<file path="config.mk">
export PLATFORM = ihp-sg13g2
export DESIGN_NAME = rr_grant_ctrl
export DESIGN_NICKNAME = d
export VERILOG_FILES = /design/src/rtl/rr_grant_ctrl.sv
export SDC_FILE = /design/constraint.sdc
export NUM_CORES = 1
export LEC_CHECK = 0
export BUFFER_PORTS_ARGS = -buffer_cell sg13g2_buf_2
export CAP_MARGIN = 10
export CORE_AREA = 24 24 87 90
export CTS_CLUSTER_DIAMETER = 150
export CTS_CLUSTER_SIZE = 8
export DETAILED_ROUTE_END_ITERATION = 8
export DIE_AREA = 0 0 111 114
export PLACE_DENSITY = 0.55
export SLEW_MARGIN = 20
export SYNTH_ARGS = -nofsm -noshare
export SYNTH_HDL_FRONTEND = slang
export SYNTH_SLANG_ARGS = --single-unit
</file>
<file path="constraint.sdc">
create_clock -name clk -period 2.4 [get_ports clk]
set_input_delay 0 -clock clk [delete_from_list [all_inputs] [get_ports clk]]
set_output_delay 0 -clock clk [all_outputs]
set_load 0.01 [all_outputs]
</file>
<file path="src/rtl/rr_grant_ctrl.sv">


module rr_grant_ctrl #(
   parameter int N        = 4,
   parameter int MAX_HOLD = 8
) (
   input  logic         clk,
   input  logic         rst,
   input  logic [N-1:0] req,
   input  logic [N-1:0] arb_gnt,
   input  logic         arb_valid,
   output logic         arb_enable,
   output logic [N-1:0] arb_priority,
   output logic [N-1:0] gnt,
   output logic         busy,
   output logic         timeout
);

   localparam int CNT_W = $clog2(MAX_HOLD + 1);
   localparam logic [CNT_W-1:0] CNT_MAX = CNT_W'(MAX_HOLD);
   localparam logic [CNT_W-1:0] CNT_ONE = CNT_W'(1);

   // Encoding chosen so HOLD is a single state bit; busy is then a plain flop output.
   typedef enum logic [1:0] {
      IDLE = 2'b00,
      ARB  = 2'b01,
      HOLD = 2'b10
   } state_t;

   state_t           state_q, state_d;
   logic [N-1:0]     prio_q,  prio_d;
   logic [N-1:0]     gnt_q,   gnt_d;
   logic [CNT_W-1:0] cnt_q,   cnt_d;
   logic             timeout_q, timeout_d;

   logic owner_gone;
   logic hold_expired;

   // Owner release takes precedence over expiry, so a drop on the last allowed
   // cycle is a normal release without a timeout pulse.
   assign owner_gone   = ((req & gnt_q) == '0);
   assign hold_expired = (cnt_q == CNT_MAX);

   always_ff @(posedge clk or posedge rst) begin
      if (rst) begin
         state_q   <= IDLE;
         prio_q    <= {{(N-1){1'b0}}, 1'b1};
         gnt_q     <= '0;
         cnt_q     <= '0;
         timeout_q <= 1'b0;
      end else begin
         state_q   <= state_d;
         prio_q    <= prio_d;
         gnt_q     <= gnt_d;
         cnt_q     <= cnt_d;
         timeout_q <= timeout_d;
      end
   end

   always_comb begin
      state_d    = state_q;
      prio_d     = prio_q;
      gnt_d      = gnt_q;
      cnt_d      = cnt_q;
      timeout_d  = 1'b0;
      arb_enable = 1'b0;

      case (state_q)
         IDLE: begin
            if (|req) begin
               state_d = ARB;
            end
         end

         ARB: begin
            arb_enable = 1'b1;
            if (arb_valid) begin
               gnt_d   = arb_gnt;
               cnt_d   = CNT_ONE;
               state_d = HOLD;
            end else begin
               // Request withdrawn before arbitration; priority is left untouched.
               state_d = IDLE;
            end
         end

         HOLD: begin
            if (owner_gone || hold_expired) begin
               gnt_d     = '0;
               // Next search starts just above the last winner, MSB wrapping to bit 0.
               prio_d    = {gnt_q[N-2:0], gnt_q[N-1]};
               timeout_d = ~owner_gone;
               state_d   = (|req) ? ARB : IDLE;
            end else begin
               cnt_d = cnt_q + CNT_ONE;
            end
         end

         default: begin
            state_d = IDLE;
         end
      endcase
   end

   assign arb_priority = prio_q;
   assign gnt          = gnt_q;
   assign busy         = state_q[1];
   assign timeout      = timeout_q;

endmodule

</file>
# After elaboration in Yosys (flattened, before gate mapping)
# Index checks and enable logic that the tools add are counted.
# totals
in_bits	11
out_inout_bits	11
ff_bits	15
# op_classes
addsub	1
muxes	14
n_eq_ne	7
n_bitwise	2
n_reduce_logical	9
# ops
cell	n
$mux 4	4
$pmux 4 s2	2
$ne 2x2->1 const B	4
$mux 2	3
$pmux 2 s3	1
$reduce_and 3->1	2
$add 4x1->4 const B	1
$and 4x4->4	1
$eq 4x4->1 const B	1
$logic_not 4->1	1
$mux 1	4
$reduce_and 2->1	2
$reduce_or 4->1	1
$eq 2x1->1 const B	1
$eq 2x2->1 const B	1
$logic_not 2->1	1
$reduce_bool 2->1	1
$logic_or 1x1->1	1
$not 1->1	1

# Depth between registers and ports, before layout
# Gate-level depths: netlist of run 1.
# logic_depth
word_depth	5
mapped_depth	4
mapped_depth_nobuf	4

# Least setup slack after synthesis of run 1
# OpenSTA, ideal clock, no wires.
# synth_path
kind	register to register
start	register gnt_q[3], in the netlist gnt[3]
end	register prio_q[3], in the netlist arb_priority[3]
t_arrival_ns	0.842
path_stages_with_launch	5
slack_ns	1.436
synth_period_minus_slack_ns	0.964
setup_ns	0.122
path_cell_list	dfrbpq_1 > a22oi_1 > a22oi_1 > nor2_2 > mux2_1
# synth_between
elab_chain_cells	4
# synth_rtl
element	line	text
from (decl)	32	logic [N-1:0] gnt_q, gnt_d;
from (signal assigned)	54	gnt_q <= gnt_d;
$and 4x4->4	41	assign owner_gone = ((req & gnt_q) == '0);
$logic_not 4->1	41	
$logic_or 1x1->1	88	if (owner_gone || hold_expired) begin
$reduce_and 2->1 (no line)	-	
to (signal assigned)	47	prio_q <= {{(N-1){1'b0}}, 1'b1};
to (signal assigned)	53	prio_q <= prio_d;
to (decl)	31	logic [N-1:0] prio_q, prio_d;
# Every way passes these cells.
# A chain may end at the register's enable or synchronous reset.

# Worst setup path in the final report of run 1
# layout_path
start	register gnt_q[3], in the netlist gnt[3]
end	register prio_q[2], in the netlist arb_priority[2]
# Same word-level chain as after synthesis.

==> impl_metrics.tcl, run 1 <==
set metrics [dict create \
    fin_area_sq_um 1571 \
    worstSetupEndpointType "flop" \
    metal3WireLength_um 1218 \
    ir_worst_vdd_uv 2643 \
    drv_fanout 0 \
    wl_metal2_um 1418 \
    worst_setup_path_start_kind "flop" \
    cts_tree "done" \
    syn2layout_area_growth_pct 24.96 \
    cts_buffer_depth 2 \
    clock.fmax_mhz 910.2 \
    diodes 0 \
    min_to "state_q[0]" \
    fin_skew_ns 0.01330 \
    crit_type "flop to flop" \
    die_h_um 114 \
    cts_root_buf "buf_2" \
    avgSynthCellArea_sq_um 17.96 \
    drive_above_1_share_pct 26.47 \
    rr_startpoint "gnt[3]" \
    r2r_setup_slack_ns 1.30 \
    timing.rr.end "arb_priority[2]" \
    post_drt_wl_per_cell_um 25.94 \
    clk_pin_slew_ns 0.05 \
    vias 588 \
    grt_max_degree 9 \
    cp_max_fo 8 \
    die_w_um 111 \
    drt-initial-drc-count 37 \
    tightest_slew_ns 0.2338 \
    status "complete, no violations" \
    row_count 16 \
    antenna_found_initial 0 \
    finalHoldViolCount 0 \
    clock-sinks 15 \
    synth.yosys.seq_area_share_pct 58.45 \
    fin_nets 114 \
    place_area_sq_um 1455 \
    port_buffers 21 \
    rr_worst_depth 4 \
    synth_warnings 1 \
    firstDrtPassIters 4 \
    drv_cap 0 \
    cts_setup_buffers 0 \
    worstHoldStart "req[1]" \
    place_hpwl_um 2022 \
    vias_per_cell 5.765 \
    crit_required_ns 2.46 \
    ctsHoldBuffers 4 \
    dieArea_sq_um 12650 \
    route.detailed.drc 0 \
    worstSkewPairLatency_ns 0.18 \
    post-route-min-period_ns 1.099 \
    overflow 0 \
    synth_area_sq_um 1257 \
    tap_cells 0 \
    numCtsBuffers 5 \
    h-tree-depth 2 \
    post_cts_resized 0 \
    total_power_w 0.0008840 \
    ys_ff_latch 15 \
    syn_inst 70 \
    globalplace.congestion 0.4974 \
    holdWs_ns 0.1250 \
    synthesis.nets 81 \
    grt_first_pass_wirelength_um 4125 \
    period_share_pct 45.78 \
    slew_violations 0 \
    tns_ns 0 \
    p_leak_nw 145.8 \
    initial_utilization_pct 33.06 \
    synth.distinct_cells 18 \
    route.metal4.wl_um 9 \
    core-area_sq_um 3803 \
    postRouteAntennaNets 0 \
    routed_wl_um 2646 \
    setup_viol 0 \
    grt_usage_pct 3.221 \
    grt_pass1_vias 615 \
    ios 22 \
    rsz0062_at_grt "no" \
    p_per_area_nw_per_um2 562.6 \
    arrival_ns 1.16 \
    hold_path_class "primary input to flop" \
    slew_headroom_pct 90.68 \
    whs_path_depth 4 \
]
-- state kept, by name (all words and copies together), names as in the netlist --
name / cells
timeout: 1
gnt: 4
cnt_q: 4
arb_priority: 4
state_q: 2
-- where the power goes --
| group | internal (W) | total [W] | switching [W] |
|---|---|---|---|
| registers | 0.000473 | 0.000525 | 0.0000519 |
| clock network | 0.0000425 | 0.000102 | 0.0000590 |
| logic | 0.000128 | 0.000258 | 0.000130 |
-- synth_stat cells --
cell	instances	share of area, %
inv_1	5	2.2
nand2b_1	1	0.72
a21oi_1	2	1.4
nor2_1	3	1.7
nor3_1	1	0.72
nor4_1	1	0.87
nor2_2	1	0.87
nand3_1	2	1.4
or3_1	1	1.0
nor2b_1	5	3.6
dfrbpq_1	15	58
o21ai_1	7	5.1
a21o_1	2	2.0
or2_1	1	0.72
and2_1	1	0.72
mux2_1	5	7.2
a22oi_1	5	4.3
nand2_1	12	6.9
-- logic make-up (layout without fill, tap and decap cells) --
kind of cell | Yosys count | count (layout) | synth area share, %
AND/OR/NAND/NOR | 29 | 29 | 19.34
multiplexers | 5 | 5 | 7.216
buffers and inverters | 5 | 37 | 2.165
AO/OA/AOI/OAI | 16 | 16 | 12.83
flip-flops | 15 | 15 | 58.45
-- area by class of cell --
class	count	area (sq um)
Sequential cell	15	734.8
Multi-Input combinational cell	50	495.3
Timing Repair Buffer	26	263.1
Clock buffer	5	45.36
Fill cell	246	2232
Clock inverter	1	5.443
Inverter	5	27.22
-- worst max-delay path: stages, from the launching register on --
cell	delay, ns
dfrbpq_1	0.21
a22oi_1	0.15
a22oi_1	0.19
nor2_2	0.22
mux2_1	0.20
-- stage by stage --
stage	instances	util, %	setup WS [ns]
floorplan	70	-	1.436
global placement	92	38.26	1.342
CTS	102	41.32	1.317
global route	102	41.32	1.185
finish	102	41.32	1.301
detailed placement	92	38.26	1.324
-- routing by layer --
| metal | vias to the layer above | GRT usage [%] | part of all wire, % |
|---|---|---|---|
| Metal5 | - | 0 | 0 |
| Metal4 | 0 | 0 | 0.34 |
| Metal3 | 2 | 5.485 | 46 |
| Metal2 | 270 | 7.675 | 54 |
| Metal1 | 316 | - | - |
-- cells in the final DEF (no fill, tap or decap) --
master / instances
inv_1: 6
or2_1: 1
dfrbpq_1: 15
a21oi_1: 2
dlygate4sd3_1: 4
nor2b_1: 5
nor3_1: 1
mux2_1: 5
o21ai_1: 7
nor2_1: 3
a22oi_1: 5
buf_2: 26
nand3_1: 2
or3_1: 1
and2_1: 1
nor4_1: 1
nand2b_1: 1
a21o_1: 2
nand2_1: 12
buf_1: 1
nor2_2: 1
-- worst max-delay path by stage --
stage                 from               to  depth (start not counted)
floorplan           gnt[3]  arb_priority[3]                          4
global placement    gnt[3]  arb_priority[0]                          4
detailed placement  gnt[3]  arb_priority[2]                          4
CTS                 gnt[3]  arb_priority[2]                          4
global route        gnt[3]  arb_priority[2]                          4
finish              gnt[3]  arb_priority[2]                          4
(Power assumes the default switching activity.)
==> run 2: changes to the inputs <==
--- a/config.mk
+++ b/config.mk
@@ -12,7 +12,7 @@
 export CTS_CLUSTER_SIZE = 8
 export DETAILED_ROUTE_END_ITERATION = 8
 export DIE_AREA = 0 0 111 114
-export PLACE_DENSITY = 0.55
+export PLACE_DENSITY = 0.57
 export SLEW_MARGIN = 20
 export SYNTH_ARGS = -nofsm -noshare
 export SYNTH_HDL_FRONTEND = slang
==> constraint.sdc (replaced) <==
create_clock -name clk -period 1 [get_ports clk]
set_input_delay 0 -clock clk [delete_from_list [all_inputs] [get_ports clk]]
set_output_delay 0 -clock clk [all_outputs]
set_load 0.01 [all_outputs]
==> impl_metrics.tcl, run 2 (same netlist as run 1, synthesis figures left out) <==
set metrics [dict create \
    status "complete, no violations" \
    crit_family "compound AO/OA/AOI/OAI gates" \
    crit_type "flop to flop" \
    cts_buffer_depth 2 \
    rsz0062_at_grt "no" \
    initial_utilization_pct 33.06 \
    vias_per_cell 5.554 \
    overflow 0 \
    fin_area_sq_um 1678 \
    slew_headroom_pct 90.29 \
    port_buffers 21 \
    clock-sinks 15 \
    total_power_w 0.002214 \
    worst_setup_path_start_kind "flop" \
    clk_pin_slew_ns 0.05 \
    post_drt_wl_per_cell_um 24.01 \
    fin_nets 124 \
    tap_cells 0 \
    path_cells "a22oi_1 -> a22oi_1 -> buf_2 -> a21o_1 -> mux2_1" \
    post-place-ws_ns 0.04280 \
    arrival_ns 0.99 \
    cts_tree "done" \
    h-tree-depth 2 \
    route.detailed.drc 0 \
    grt_max_degree 9 \
    dieArea_sq_um 12650 \
    worstSetupEndpointType "flop" \
    place_area_sq_um 1537 \
    p_per_area_nw_per_um2 1319 \
    cp_num_buf_inv 1 \
    hold_path_class "primary input to flop" \
    p_leak_nw 140.6 \
    core-area_sq_um 3803 \
    fin_skew_ns 0.006249 \
    cp_max_fo 4 \
    period_share_pct 91.57 \
    cp_slowest_cell "dfrbpq_1" \
    ir_worst_vdd_uv 13590 \
    final_cell_mix "buf_2 (27), dfrbpq_1 (15), nand2_1 (12), buf_1 (8), o21ai_1 (7)" \
    cts_root_buf "buf_2" \
    drv_fanout 0 \
    routed_wl_um 2689 \
    slowest_delay_ns 0.19 \
    diodes 0 \
    crit_required_ns 1.08 \
    drv_cap 0 \
    ios 22 \
    clock.fmax_mhz 1092 \
    antenna_found_initial 0 \
    post-route-min-period_ns 0.9157 \
    grt_usage_pct 3.287 \
    tightest_slew_ns 0.2435 \
    finalHoldViolCount 0 \
    crit_top_cell "a22oi_1" \
    slew_violations 0 \
    grt_first_pass_wirelength_um 4219 \
    die_h_um 114 \
    grt_pass1_vias 677 \
    setup_ws_ns 0.08425 \
    row_count 16 \
    tns_ns 0 \
    place_hpwl_um 2117 \
    setup_viol 0 \
    die_w_um 111 \
    postRouteAntennaNets 0 \
    worstSkewPairLatency_ns 0.19 \
    syn2layout_area_growth_pct 33.48 \
    drt-initial-drc-count 66 \
    vias 622 \
    numCtsBuffers 5 \
    firstDrtPassIters 4 \
    globalplace.congestion 0.5198 \
    final_util_pct 44.13 \
    final_common_cell "buf_2" \
    drive_above_1_share_pct 26.79 \
]
[run 2: area by class of cell]
class | count | area, sq um
clock buffers | 5 | 45.36
fillers | 243 | 2125
flip-flops and latches | 15 | 734.8
clock inverters | 1 | 5.443
multi-input cells | 50 | 495.3
repair buffers | 36 | 370.1
inverters | 5 | 27.22
[run 2: power breakdown]
part           switching (W)  internal (W)
clock network       0.000139      0.000102
logic               0.000378      0.000379
registers          0.0000820       0.00113
total               0.000599       0.00162
[run 2: metrics by stage]
step	instances	hold WS (ns)
CTS	111	0.1108
floorplan	70	0.09557
detailed placement	101	0.1651
global placement	101	0.1659
finish	112	0.1107
global route	112	0.1131
[run 2: metal layers]
layer | up-vias | wire [um] | global-route usage, %
Metal1 | 335 | - | -
Metal2 | 279 | 1239 | 7.096
Metal3 | 8 | 1434 | 6.138
Metal4 | 0 | 15 | 0
Metal5 | - | 0 | 0
[run 2: path summary, 6_finish.rpt]
kind / from / end / slack [ns] / depth (start not counted)
min in group asynchronous: rst / state_q[0] / 0.22 / 2
max in group asynchronous: rst / gnt[0] / 0.66 / 3
worst min register to register: arb_priority[0] / arb_priority[0] / 0.32 / 1
worst max-delay path: gnt[2] / cnt_q[0] / 0.08 / 5
worst min-delay path: req[1] / state_q[0] / 0.11 / 4
worst max register to register: gnt[2] / cnt_q[0] / 0.08 / 5
[run 2: what timing repair did]
action                                  4_1_cts  5_1_grt
setup buffers                                 0        1
endpoints found under the hold margin         4        0
hold buffers                                  4        0
gates resized for setup                       0        1
endpoints found under the setup margin        0        6
[run 2: worst register-to-register path: stages, from the launching register on]
cell      delay, ns
dfrbpq_1       0.19
a22oi_1        0.12
a22oi_1        0.13
buf_2          0.12
a21o_1         0.13
mux2_1         0.12
